### config.mk
export PLATFORM = ihp-sg13g2
export DESIGN_NAME = temp_sample_scheduler
export DESIGN_NICKNAME = d
export VERILOG_FILES = /design/src/rtl/temp_sample_scheduler.sv
export SDC_FILE = /design/constraint.sdc
export NUM_CORES = 1
export LEC_CHECK = 0
export CAP_MARGIN = 40
export CORE_MARGIN = 25
export CORE_UTILIZATION = 35
export CTS_CLUSTER_SIZE = 7
export DETAILED_ROUTE_END_ITERATION = 8
export DONT_BUFFER_PORTS = 1
export GPL_ROUTABILITY_DRIVEN = 0
export GPL_TIMING_DRIVEN = 0
export PLACE_DENSITY = 0.61
export SETUP_SLACK_MARGIN = 0.3
export SYNTH_ARGS = -nofsm -noshare
export SYNTH_HDL_FRONTEND = slang
export SYNTH_SLANG_ARGS = --single-unit
### constraint.sdc
create_clock -name clk_100MHz -period 2.6 [get_ports clk_100MHz]
set_input_delay 0.78 -clock clk_100MHz [delete_from_list [all_inputs] [get_ports clk_100MHz]]
set_output_delay 0.78 -clock clk_100MHz [all_outputs]
set_load 0.01 [all_outputs]
### src/rtl/temp_sample_scheduler.sv
// Periodic I2C temperature sampler: min/max, EMA, hysteresis alarm and fault status.
// Define TEMP_SCHED_ALARM_EN to build the over-temperature alarm; otherwise alarm is tied low.
module temp_sample_scheduler #(
   parameter int         PERIOD_CYCLES  = 100_000_000,
   parameter int         TIMEOUT_CYCLES = 1_000_000,
   parameter int         AVG_SHIFT      = 2,
   parameter logic [7:0] ALARM_HI       = 8'd30,
   parameter logic [7:0] ALARM_LO       = 8'd28
) (
   input  logic        clk_100MHz,
   input  logic        rst_n,
   output logic        i2c_start,
   input  logic        i2c_done,
   input  logic        i2c_err,
   input  logic [7:0]  i2c_data,
   output logic [7:0]  temp_c,
   output logic [7:0]  temp_min,
   output logic [7:0]  temp_max,
   output logic [7:0]  temp_avg,
   output logic        sample_valid,
   output logic [15:0] sample_cnt,
   output logic [7:0]  err_cnt,
   output logic        fault,
   output logic        alarm
);
   localparam int PW = $clog2(PERIOD_CYCLES + 1);
   localparam int TW = $clog2(TIMEOUT_CYCLES + 1);
   localparam int AW = 8 + AVG_SHIFT;

   typedef enum logic [2:0] {IDLE, START, WAIT, UPDATE, ERROR} state_t;

   state_t          state, state_nxt;
   logic [PW-1:0]   period_cnt;
   logic            tick;
   logic [TW-1:0]   tout_cnt;
   logic            timeout;
   logic [7:0]      samp_p0;
   logic [AW-1:0]   acc, acc_nxt;
   logic            have_sample;

   function automatic logic [AW-1:0] ema_step(input logic [AW-1:0] a, input logic [7:0] s,
                                              input logic first);
      if (first) return AW'(s) << AVG_SHIFT;
      return a - (a >> AVG_SHIFT) + AW'(s);
   endfunction

   function automatic logic [7:0] avg_of(input logic [AW-1:0] a);
      logic [AW-1:0] t;
      t = a >> AVG_SHIFT;
      return t[7:0];
   endfunction

   // Down-counter reloads from zero, so the tick lands in the first cycle after reset.
   assign tick    = (period_cnt == '0);
   assign timeout = (tout_cnt == TW'(TIMEOUT_CYCLES - 1));
   assign acc_nxt = ema_step(acc, samp_p0, !have_sample);

   always_ff @(posedge clk_100MHz) begin
      if (!rst_n)    period_cnt <= '0;
      else if (tick) period_cnt <= PW'(PERIOD_CYCLES - 1);
      else           period_cnt <= period_cnt - 1'b1;
   end

   always_comb begin
      state_nxt = state;
      case (state)
         IDLE:    if (tick) state_nxt = START;
         START:   state_nxt = WAIT;
         WAIT: begin
            if (i2c_err)       state_nxt = ERROR;
            else if (i2c_done) state_nxt = UPDATE;
            else if (timeout)  state_nxt = ERROR;
         end
         UPDATE:  state_nxt = IDLE;
         ERROR:   state_nxt = IDLE;
         default: state_nxt = IDLE;
      endcase
   end

   always_ff @(posedge clk_100MHz) begin
      if (!rst_n) begin
         state        <= IDLE;
         i2c_start    <= 1'b0;
         sample_valid <= 1'b0;
         tout_cnt     <= '0;
         samp_p0      <= '0;
         acc          <= '0;
         have_sample  <= 1'b0;
         temp_c       <= '0;
         temp_min     <= 8'hFF;
         temp_max     <= '0;
         temp_avg     <= '0;
         sample_cnt   <= '0;
         err_cnt      <= '0;
         fault        <= 1'b0;
      end else begin
         state        <= state_nxt;
         i2c_start    <= (state == START);
         sample_valid <= (state == UPDATE);
         if (state == START)     tout_cnt <= '0;
         else if (state == WAIT) tout_cnt <= tout_cnt + 1'b1;
         if (state == WAIT && i2c_done) samp_p0 <= i2c_data;
         // Commit stage: all result registers move together with sample_valid.
         if (state == UPDATE) begin
            temp_c      <= samp_p0;
            acc         <= acc_nxt;
            temp_avg    <= avg_of(acc_nxt);
            have_sample <= 1'b1;
            if (samp_p0 < temp_min) temp_min <= samp_p0;
            if (samp_p0 > temp_max) temp_max <= samp_p0;
            sample_cnt  <= sample_cnt + 1'b1;
            fault       <= 1'b0;
         end
         if (state == ERROR) begin
            if (err_cnt != 8'hFF) err_cnt <= err_cnt + 1'b1;
            fault <= 1'b1;
         end
      end
   end

`ifdef TEMP_SCHED_ALARM_EN
   always_ff @(posedge clk_100MHz) begin
      if (!rst_n) begin
         alarm <= 1'b0;
      end else if (state == UPDATE) begin
         if (samp_p0 >= ALARM_HI)      alarm <= 1'b1;
         else if (samp_p0 <= ALARM_LO) alarm <= 1'b0;
      end
   end
`else
   assign alarm = 1'b0;
`endif

endmodule

==> results of run 1 <==
==> layer usage <==
| layer | wire length [um] | GRT usage | up-vias | share of wire |
|---|---|---|---|---|
| Metal1 | - | - | 3087 | - |
| Metal2 | 14410 | 0.1594 | 2552 | 0.55 |
| Metal3 | 11000 | 0.09918 | 114 | 0.42 |
| Metal4 | 648 | 0.0006311 | 2 | 0.025 |
| Metal5 | 10 | 0 | - | 0.00038 |
==> stage by stage <==
step / std cells / total power (W) / hold slack, ns / setup WS, ns
floorplan: 902 / 0.003077 / 0.2761 / 0.2993
global placement: 902 / 0.003151 / 0.2866 / -0.03600
detailed placement: 932 / 0.003171 / 0.2886 / -0.06889
CTS: 1025 / 0.005797 / 0.2945 / 0.2091
global route: 1050 / 0.005985 / 0.3090 / 0.007412
finish: 1050 / 0.005791 / 0.2957 / 0.2029
==> worst max-delay path: cells and delay by family, from the launching register on <==
kind / cells / cell delay (ns)
AO/OA/AOI/OAI: 1 / 0.04
buffers and inverters: 6 / 0.55
flip-flops: 1 / 0.19
AND/OR/NAND/NOR: 12 / 1.50
==> synth_stat cells <==
cell type	number
or4_1	3
mux2_1	8
nand2b_2	2
nand3_1	24
nor2_1	113
buf_2	1
a21oi_1	62
or3_1	4
o21ai_1	45
inv_1	27
tiehi	1
buf_8	1
nor4_2	3
xnor2_1	44
a221oi_1	8
nor2b_1	22
and4_1	3
tielo	1
a21o_1	6
nand3b_1	7
a22oi_1	8
nor4_1	4
xor2_1	28
nand2_1	78
nand2b_1	36
nor3_2	1
nand4_1	12
dfrbpq_1	120
and3_1	5
buf_1	57
or2_1	9
buf_4	5
and2_1	19
nor3_1	16
==> worst paths after layout <==
path / startpoint / to / slack [ns] / depth (start not counted)
min reg2reg: period_cnt[0]$_SDFF_PN0_ / period_cnt[0]$_SDFF_PN0_ / 0.30 / 1
min: period_cnt[0]$_SDFF_PN0_ / period_cnt[0]$_SDFF_PN0_ / 0.30 / 1
max: period_cnt[3]$_SDFF_PN0_ / period_cnt[17]$_SDFF_PP0_ / 0.20 / 19
max reg2reg: period_cnt[3]$_SDFF_PN0_ / period_cnt[17]$_SDFF_PP0_ / 0.20 / 19
==> registers in the layout (all words and copies together), names as in the netlist <==
register      cells
samp_p0           8
tout_cnt         20
temp_c            8
temp_min          8
sample_cnt       16
err_cnt           8
fault             1
state             3
sample_valid      1
temp_avg          8
have_sample       1
temp_max          8
acc               2
i2c_start         1
period_cnt       27
==> final cells by class <==
cell class / count / area (sq um) / share of cell area
inverters: 27 / 148.8 / 0.009701
plain buffers: 64 / 538.9 / 0.03514
clock inverters: 8 / 43.55 / 0.002839
flip-flops and latches: 120 / 5890 / 0.3840
tie cells: 121 / 878.2 / 0.05726
clock buffers: 50 / 1511 / 0.09855
repair buffers: 90 / 711.2 / 0.04637
multi-input cells: 570 / 5616 / 0.3661
==> what timing repair did <==
action / 4_1_cts / 5_1_grt
gates resized for setup: 10 / 35
pin swaps: 8 / 35
setup buffers: 35 / 25
setup endpoints to repair: 26 / 33
cloned: 0 / 0
==> kinds of logic (layout without fill, tap and decap cells) <==
kind of cell	count (synthesis)	after routing
compound gates	129	129
flops	120	120
buf+inv	91	239
mux	8	8
other cells	2	121
simple gates	361	361
xor+xnor	72	72
==> report_power, final <==
group | internal [W] | total, W | switching [W]
Sequential | 0.00267 | 0.00274 | 0.0000677
Clock | 0.00183 | 0.00256 | 0.000722
Combinational | 0.000240 | 0.000492 | 0.000251
==> qor.yml, run 1 <==
antenna_left: 0
violations: "max-fanout violations"
grt-ovfl-total: 0
slew_headroom: 0.8940
fin_nets: 1055
cts_root_buf: "buf_8"
drv_fanout: 1
routed_wirelength_mm: 26.07
critPathMostFrequentCell: "buf_4"
core-area_sq_um: 33620
syn_area_per_cell_sq_um: 15.46
synth_comb_area_leader: "simple AND/OR/NAND/NOR gates"
initial_core_util: 0.3600
cp-start-kind: "flop"
status: "complete, but fails checks"
end_kind: "flop"
cp_max_fo: 7
netlist_area_sq_um: 12100
cp.required_ns: 2.83
synthTopCellsByArea: "dfrbpq_1, nor2_1, xnor2_1, nand2_1, a21oi_1"
dpl.hpwl_mm: 19.48
die_width_um: 236.0
drive_above_1_share: 0.09714
grt_max_degree: 17
grt_pass1_vias: 5759
port_buffers: 0
final_common_cell: "buf_1"
htree_levels: 5
fin_crit_ns: 2.397
rsz0062_at_grt: "yes"
num_rows: 48
clk_latency_ns: 0.37
clk_transition_reported_paths_ns: 0.02
io_pins: 72
drc: 0
antenna_found_initial: 0
die_y_um: 236.0
vias: 5755
place_area_sq_um: 13190
cts_tree: "built"
leakagePower_nw: 1217
power_density_nw_per_um2: 377.6
cp_data_arrival_time_ns: 2.63
syn_to_final_growth_pct: 26.71
crit_slowest_cell: "dfrbpq_2"
syn_inst: 783
routedWlPerCell_um: 24.82
grt_pass1_wl_mm: 39.61
grt_use_total: 0.06322
worstPathCellList: "nor4_2, nand3b_1, buf_4, nor4_2, nand2b_2, buf_2, nor4_2, nand2b_2, or4_1, buf_4, or4_1, or2_1, buf_4, or3_1, buf_4, nor3_2, nand2b_1, buf_8, a21oi_1"
drtPass1Iterations: 4
synth_cell_types: 34
synth_top_area_share: 0.4857
drv_cap: 0
finalHoldViolations: 0
critPathKind: "reg -> reg"
clock.fmax_ghz: 0.4172
synth-compound-area-share: 0.1033
num_tap_cells: 0
setup_viol: 0
utilization: 0.4562
finalMaxSlewViolations: 0
hold_class: "reg -> reg"
cts_hold_buf: 0
final_cell_mix: "buf_1, tiehi, dfrbpq_1"
vias_per_cell: 5.481
ys_ff_latch: 120
synthSimpleGateAreaFrac: 0.2565
worstMarginPinSlew_ns: 0.2659
critPathMaxStageDelay_ns: 0.19
drt_iter0_drc: 302
ctsLongestPathBuffers: 3
seq_area_frac_synth: 0.4857
tns_ns: 0
synth_xor_area_frac: 0.08635
fin_crit_sh: 0.9220
dieArea_sq_um: 55680
yosys.area.top_type: "dfrbpq_1"
fin_worst_skew_ns: 0.01038
n_antenna_cell: 0
cts_buffers: 49
clock-sinks: 120
ir_drop_uv: 9972
muxShareOfSynthArea: 0.01199
synth_warnings: 1
fill_cells: 2050
finish.instance_area_sq_um: 15340
No activity file was read; power rests on OpenSTA's default activity.
==> run 2: changes to the inputs <==
--- a/config.mk
+++ b/config.mk
@@ -6,7 +6,7 @@
 export NUM_CORES = 1
 export LEC_CHECK = 0
 export CAP_MARGIN = 40
-export CORE_MARGIN = 25
+export CORE_MARGIN = 20
 export CORE_UTILIZATION = 35
 export CTS_CLUSTER_SIZE = 7
 export DETAILED_ROUTE_END_ITERATION = 8
==> run 2 against run 1 <==
  * The run still ends with max-fanout violations unresolved
  * Flip-flop and latch count is the same
  * Maximum frequency shrank 4.1%
  * Combinational power grew 18%
  * Register-to-register slack lost 0.10 ns
  * Setup slack lost 0.10 ns
  * Via count grew 2.2%
  * Wire length grew 0.95%
  * Design area grew 1.1%
  * Clock skew shrank 0.0049 ns
  * Hold slack lost 0.0018 ns
  * Highest routed layer unchanged
==> qor.yml, run 2 (synthesized netlist as in run 1, its figures left out) <==
cp.required_ns: 2.86  # was 2.83 ns
cts_hold_buf: 0  # unchanged
syn_to_final_growth_pct: 28.15  # was 26.71%
cts_root_buf: "buf_8"  # unchanged
grt_use_total: 0.06790  # was 0.06322
path_delay_family: "buffers and inverters"  # was simple AND/OR/NAND/NOR gates
crit_slowest_cell: "dfrbpq_2"  # unchanged
power_w: 0.005889  # was 0.005791 W
vias_per_cell: 5.545  # was 5.481
critPathCapture: "period_cnt[13]$_SDFF_PN0_"  # was period_cnt[17]$_SDFF_PP0_
fin_crit_ns: 2.499  # was 2.397 ns
vias: 5883  # was 5755
routedWlPerCell_um: 24.80  # was 24.82 um
drtPass1Iterations: 4  # unchanged
critPathMaxStageDelay_ns: 0.19  # about the same
dpl.hpwl_mm: 19.11  # was 19.48 mm
leakagePower_nw: 1219  # was 1217 nW
worstMarginPinSlew_ns: 0.3042  # was 0.2659 ns
r2r-start: "period_cnt[0]$_SDFF_PN0_"  # was period_cnt[3]$_SDFF_PN0_
initial_core_util: 0.3591  # was 0.3600
path_buf_inv: 19  # was 6
critPathMostFrequentCell: "buf_1"  # was buf_4
startpoint: "period_cnt[0]$_SDFF_PN0_"  # was period_cnt[3]$_SDFF_PN0_
setup_viol: 0  # unchanged
num_tap_cells: 0  # unchanged
dr_wl_metal4_mm: 1.282  # was 648 um
num_rows: 48  # unchanged
cp_max_fo: 4  # was 7
ir_drop_uv: 7522  # was 9972 uV
rr_endpoint: "period_cnt[13]$_SDFF_PN0_"  # was period_cnt[17]$_SDFF_PP0_
cts_tree: "built"  # unchanged
fill_cells: 2025  # was 2050
finalHoldViolations: 0  # unchanged
r2r_slack_ns: 0.10  # was 0.20 ns
clk_transition_reported_paths_ns: 0.02  # about the same
fin_worst_skew_ns: 0.005467  # was 0.01038 ns
drv_cap: 0  # unchanged
power_density_nw_per_um2: 379.7  # was 377.6 nW/um^2
dieArea_sq_um: 51060  # was 55680 sq um
cp-start-kind: "flop"  # unchanged
finalMaxSlewViolations: 0  # unchanged
final_cell_mix: "buf_1, tiehi, dfrbpq_1"  # unchanged
whs_ns: 0.2939  # was 0.2957 ns
status: "complete, but fails checks"  # unchanged
critPathKind: "reg -> reg"  # unchanged
die_width_um: 226.0  # was 236.0 um
busiest_layer: "Metal2"  # unchanged
drive_above_1_share: 0.1103  # was 0.09714
htree_levels: 5  # unchanged
fin_crit_sh: 0.9612  # was 0.9220
clock-sinks: 120  # unchanged
final_common_cell: "buf_1"  # unchanged
clock.fmax_ghz: 0.4001  # was 0.4172 GHz
fin_nets: 1067  # was 1055
n_antenna_cell: 0  # unchanged
reg2regPathDepth: 26  # was 19
rsz0062_at_grt: "yes"  # unchanged
clk_latency_ns: 0.37  # about the same
grt-ovfl-total: 0  # unchanged
grt_max_degree: 17  # unchanged
top_register: "period_cnt"  # unchanged
antenna_left: 0  # unchanged
place_area_sq_um: 13190  # unchanged
core-area_sq_um: 33700  # was 33620 sq um
antenna_found_initial: 0  # unchanged
finish.instance_area_sq_um: 15510  # was 15340 sq um
grt_pass1_wl_mm: 39.25  # was 39.61 mm
metal2_length_mm: 13.81  # was 14.41 mm
die_y_um: 226.0  # was 236.0 um
end_kind: "flop"  # unchanged
drv_fanout: 1  # unchanged
cp.depth: 26  # was 19
slew_headroom: 0.8787  # was 0.8940
largest_reg_flops: 27  # unchanged
io_pins: 72  # unchanged
grtUsagemetal4: 0.004896  # was 0.0006311
hold_class: "reg -> reg"  # unchanged
drc: 0  # unchanged
wl_metal3_mm: 11.21  # was 11.00 mm
port_buffers: 0  # unchanged
cp_data_arrival_time_ns: 2.75  # was 2.63 ns
violations: "max-fanout violations"  # unchanged
top_regs: "period_cnt (27), tout_cnt (20), sample_cnt (16)"  # unchanged
drt_iter0_drc: 286  # was 302
grt_pass1_vias: 5742  # was 5759
use_metal3: 0.1056  # was 0.09918
gr-usage-metal2: 0.1686  # was 0.1594
cts_buffers: 49  # unchanged
ctsLongestPathBuffers: 3  # unchanged
routed_wirelength_mm: 26.31  # was 26.07 mm
run 2: cell types whose count changed in the layout (fill, tap and decap cells not counted), moves of 2 or more:
cell     change
buf_1        +6
nor2_1       -3
a21oi_1      -5
nor3_1       -2
nor3_2       +2
buf_2        +3
a21oi_2      +5
nor2_2       +3
buf_8        +3
run 2: what timing repair did:
action / 4_1_cts / 5_1_grt
cloned: 0 / 0
pin swaps: 10 / 27
setup endpoints to repair: 28 / 37
resized for setup: 7 / 53
hold endpoints to repair: 0 / 0
setup buffers: 46 / 26
run 2: worst reg2reg max path, stage by stage (launching register included):
cell and delay [ns]:
dfrbpq_2 0.19, nor4_2 0.18, nand3b_1 0.15, buf_4 0.11, nor4_2 0.13, nand2b_2 0.09, buf_1 0.08, buf_1 0.06
buf_1 0.06, buf_1 0.06, buf_1 0.06, buf_1 0.06, buf_2 0.08, buf_1 0.06, buf_1 0.07, buf_1 0.07
buf_1 0.07, buf_1 0.07, buf_1 0.06, buf_1 0.07, buf_1 0.06, buf_1 0.07, buf_2 0.08, buf_8 0.07
or3_1 0.15, xnor2_1 0.09, and2_1 0.08
run 2: layer usage:
layer	vias to the layer above	share of wire
Metal4	4	0.049
Metal1	3106	-
Metal2	2599	0.52
Metal5	-	0.00046
Metal3	174	0.43
run 2: where the power goes:
group | internal (W) | switching (W)
Combinational | 0.000297 | 0.000286
Clock | 0.00183 | 0.000733
Sequential | 0.00267 | 0.0000678
run 2: area by class of cell:
class	instances	area (sq um)	share of cell area
sequential	120	5888	0.3796
multi-input combinational	570	5665	0.3652
clock buffer	49	1504	0.09697
tie	121	878.2	0.05661
timing repair buffer	102	820.1	0.05287
buffer	64	564.3	0.03638
inverter	27	148.8	0.009592
clock inverter	8	43.55	0.002807
run 2: worst min path at each step:
stage | to | slack (ns) | depth (start not counted) | from
after global routing | period_cnt[17]$_SDFF_PP0_ | 0.31 | 2 | period_cnt[17]$_SDFF_PP0_
after floorplan | period_cnt[10]$_SDFF_PP0_ | 0.28 | 2 | period_cnt[10]$_SDFF_PP0_
after CTS | period_cnt[21]$_SDFF_PN0_ | 0.30 | 2 | period_cnt[21]$_SDFF_PN0_
after global placement | period_cnt[21]$_SDFF_PN0_ | 0.29 | 2 | period_cnt[21]$_SDFF_PN0_
after detailed placement | period_cnt[21]$_SDFF_PN0_ | 0.29 | 2 | period_cnt[21]$_SDFF_PN0_
final | period_cnt[21]$_SDFF_PN0_ | 0.29 | 2 | period_cnt[21]$_SDFF_PN0_
run 2: metrics by stage:
stage	setup WS, ns	TNS [ns]	utilization	std cells
5_1_grt	-0.07753	-0.2625	0.4602	1061
3_5_place_dp	-0.1826	-0.4006	0.3913	932
2_1_floorplan	0.2993	0	-	902
4_1_cts	0.2114	0	0.4483	1035
6_report	0.1009	0	0.4602	1061
3_3_place_gp	-0.1911	-0.4269	0.3848	902
==> run 3: changes to the inputs <==
--- a/config.mk
+++ b/config.mk
@@ -5,6 +5,7 @@
 export SDC_FILE = /design/constraint.sdc
 export NUM_CORES = 1
 export LEC_CHECK = 0
+export ABC_AREA = 1
 export CAP_MARGIN = 40
 export CORE_MARGIN = 20
 export CORE_UTILIZATION = 35
==> run 3 against run 2 <==
  * The run still ends with max-fanout violations unresolved
  * Synthesized cell count fell by 9.7%
  * Non-clock buffer count decreased by 115
  * Via count decreased by 19%
  * Largest cell class unchanged
  * Largest power group unchanged
  * Highest routed layer is now Metal4
==> qor.yml, run 3 <==
num_rows: 45  # was 48
power_w: 0.005780  # was 0.005889 W
finalMaxSlewViolations: 0  # unchanged
finalHoldViolations: 0  # unchanged
syn_to_final_growth_pct: 23.73  # was 28.15%
worstMarginPinSlew_ns: 0.3409  # was 0.3042 ns
vias: 4762  # was 5883
synthTopCellsByArea: "dfrbpq_1, nand2_1, a21oi_1, o21ai_1, nor2_1"  # was dfrbpq_1, nor2_1, xnor2_1, nand2_1, a21oi_1
slew_headroom: 0.8640  # was 0.8787
cts_root_buf: "buf_8"  # unchanged
yosys.area.top_type: "dfrbpq_1"  # unchanged
intPower_w: 0.004674  # was 0.004801 W
grt_pass1_vias: 4835  # was 5742
hold_class: "reg -> reg"  # unchanged
num_tap_cells: 0  # unchanged
netSwitchingFraction: 0.1911  # was 0.1846
dpl.hpwl_mm: 14.81  # was 19.11 mm
cp.required_ns: 2.83  # was 2.86 ns
critPathKind: "reg -> reg"  # unchanged
drive_above_1_share: 0.1041  # was 0.1103
clock-sinks: 120  # unchanged
synth_top_area_share: 0.5433  # was 0.4857
ir_drop_uv: 9085  # was 7522 uV
drv_cap: 0  # unchanged
die_y_um: 215.8  # was 226.0 um
end_kind: "flop"  # unchanged
power_density_nw_per_um2: 431.7  # was 379.7 nW/um^2
r2r_slack_ns: 0.50  # was 0.10 ns
n_antenna_cell: 0  # unchanged
rsz0062_at_grt: "yes"  # unchanged
vias_per_cell: 5.274  # was 5.545
holdCritStartpoint: "period_cnt[19]$_SDFF_PP0_"  # was period_cnt[21]$_SDFF_PN0_
grt_max_degree: 17  # unchanged
cp-start-kind: "flop"  # unchanged
htree_levels: 5  # unchanged
yosys-top-cells-count: "dfrbpq_1, nand2_1, inv_1"  # was dfrbpq_1, nor2_1, nand2_1
fin_worst_skew_ns: 0.007268  # was 0.005467 ns
routedWlPerCell_um: 21.69  # was 24.80 um
finalNonFillerCells: 903  # was 1061
critPathMostFrequentCell: "nand2_2"  # was buf_1
ff_latch_area_sq_um: 5879  # was 5888 sq um
ys_ff_latch: 120  # unchanged
crit_slowest_cell: "dfrbpq_1"  # was dfrbpq_2
drc: 0  # unchanged
syn_area_per_cell_sq_um: 15.31  # was 15.46 sq um
r2r-start: "period_cnt[0]$_SDFF_PN0_"  # unchanged
cts_buffers: 49  # unchanged
core-area_sq_um: 29800  # was 33700 sq um
drtPass1Iterations: 4  # unchanged
cp_max_fo: 6  # was 4
final_cell_mix: "dfrbpq_1, tiehi, nand2_1"  # was buf_1, tiehi, dfrbpq_1
clk_transition_reported_paths_ns: 0.02  # about the same
fin_nets: 909  # was 1067
port_buffers: 0  # unchanged
p_sw_w: 0.001105  # was 0.001087 W
multi_input_area_sq_um: 4224  # was 5665 sq um
drt_iter0_drc: 122  # was 286
violations: "max-fanout violations"  # unchanged
p_comb_frac: 0.089  # was 0.099
yosys.cell_count.top_type: "dfrbpq_1"  # unchanged
grt-ovfl-total: 0  # unchanged
reg2regPathDepth: 20  # was 26
netlist_area_sq_um: 10820  # was 12100 sq um
initial_core_util: 0.3631  # was 0.3591
drv_fanout: 1  # unchanged
largest_reg_flops: 27  # unchanged
cp_data_arrival_time_ns: 2.33  # was 2.75 ns
io_pins: 72  # unchanged
cts_tree: "built"  # unchanged
routed_wirelength_mm: 19.59  # was 26.31 mm
top_register: "period_cnt"  # unchanged
top_regs: "period_cnt (27), tout_cnt (20), sample_cnt (16)"  # unchanged
syn_inst: 707  # was 783
antenna_found_initial: 0  # unchanged
seq_area_frac_synth: 0.5433  # was 0.4857
p_seq_frac: 0.470  # was 0.466
clk_latency_ns: 0.37  # about the same
ctsLongestPathBuffers: 3  # unchanged
critPathMaxStageDelay_ns: 0.21  # was 0.19 ns
dieArea_sq_um: 46580  # was 51060 sq um
antenna_left: 0  # unchanged
min_to: "period_cnt[19]$_SDFF_PP0_"  # was period_cnt[21]$_SDFF_PN0_
leakagePower_nw: 1092  # was 1219 nW
ys.flop_type: "dfrbpq_1"  # unchanged
fin_crit_sh: 0.8065  # was 0.9612
place_inst: 841  # was 932
tns_ns: 0  # unchanged
status: "complete, but fails checks"  # unchanged
worstPathCellList: "nor3_2, nand2b_2, nor2_2, nand2_2, nor2_2, nand2_2, nor2_2, nand2_2, nor2_2, nand2_2, nor2_2, nand2_2, nor2_2, nand2_2, nor3_2, nand4_1, buf_4, nand2_1, nand2_2, nor3_1"
synth_cell_types: 31  # was 34
fill_cells: 1808  # was 2025
fin_crit_ns: 2.097  # was 2.499 ns
rr_endpoint: "state[0]$_SDFFE_PN0P_"  # was period_cnt[13]$_SDFF_PN0_
grt_pass1_wl_mm: 30.90  # was 39.25 mm
whs_path_depth: 2  # unchanged
setup_viol: 0  # unchanged
p_clk_frac: 0.441  # was 0.435
synth_warnings: 1  # unchanged
cts_hold_buf: 0  # unchanged
grt_use_total: 0.05832  # was 0.06790
die_width_um: 215.8  # was 226.0 um
clock.fmax_ghz: 0.4769  # was 0.4001 GHz
[run 3: cell count changes after synthesis, moves of 26 or more]
cell      previous run  this run
nand2b_1            36         4
buf_1               57        31
nor3_1              16        50
inv_1               27        84
xnor2_1             44        13
nor2_1             113        69
[run 3: metrics by stage]
step	utilization	hold slack, ns	setup slack (ns)	instance area, sq um
floorplan	-	0.2737	0.7761	11680
global placement	0.3921	0.2906	0.4790	11680
detailed placement	0.3957	0.2933	0.4459	11790
CTS	0.4477	0.3005	0.4158	13340
global route	0.4493	0.3145	0.2299	13390
finish	0.4493	0.2950	0.5032	13390
[run 3: layout make-up]
class / instances / share of cell area
sequential: 120 / 0.4391
multi-input combinational: 467 / 0.3155
clock buffer: 49 / 0.1123
tie: 121 / 0.06559
inverter: 87 / 0.03591
buffer: 31 / 0.01694
timing repair buffer: 20 / 0.01138
clock inverter: 8 / 0.003252
[run 3: worst max path at each step]
stage	slack, ns	from	depth (start not counted)	end
floorplan	0.78	period_cnt[0]$_SDFF_PN0_	18	period_cnt[25]$_SDFF_PP0_
global placement	0.48	state[0]$_SDFFE_PN0P_	24	sample_cnt[15]$_SDFFE_PN0P_
detailed placement	0.45	state[0]$_SDFFE_PN0P_	24	sample_cnt[15]$_SDFFE_PN0P_
CTS	0.42	state[0]$_SDFFE_PN0P_	24	sample_cnt[15]$_SDFFE_PN0P_
global route	0.23	state[1]$_SDFFE_PN0P_	24	sample_cnt[15]$_SDFFE_PN0P_
finish	0.50	period_cnt[0]$_SDFF_PN0_	20	state[0]$_SDFFE_PN0P_
[run 3: metal layers]
layer	wire, um	global-route usage	part of all wire
Metal5	0	0	0
Metal4	480	0.001053	0.025
Metal3	8802	0.09914	0.45
Metal2	10300	0.1369	0.53
[run 3: logic make-up after synthesis]
logic type	share of synthesized area
XOR/XNOR	0.03219
other	0.001341
flip-flops	0.5433
buffers and inverters	0.06506
AO/OA/AOI/OAI	0.1147
AND/OR/NAND/NOR	0.2435
[run 3: repair_timing]
item                       4_1_cts  5_1_grt
resized for setup                0        2
setup endpoints to repair        0       16
setup buffers                    0        5
[run 3: worst max-delay path: cells and delay by family (launching register included)]
family,cells,cell delay [ns]
buffers and inverters,1,0.12
flip-flops,1,0.21
AND/OR/NAND/NOR,19,1.63
[run 3: power groups by stage]
| stage | Combinational (W) | Sequential, W | Clock (W) |
|---|---|---|---|
| after global placement | 0.000491 | 0.00274 | 0 |
| after detailed placement | 0.000506 | 0.00274 | 0 |
| final | 0.000516 | 0.00272 | 0.00255 |
| after global routing | 0.000596 | 0.00273 | 0.00268 |
| after floorplan | 0.000400 | 0.00272 | 0 |
| after CTS | 0.000510 | 0.00272 | 0.00258 |
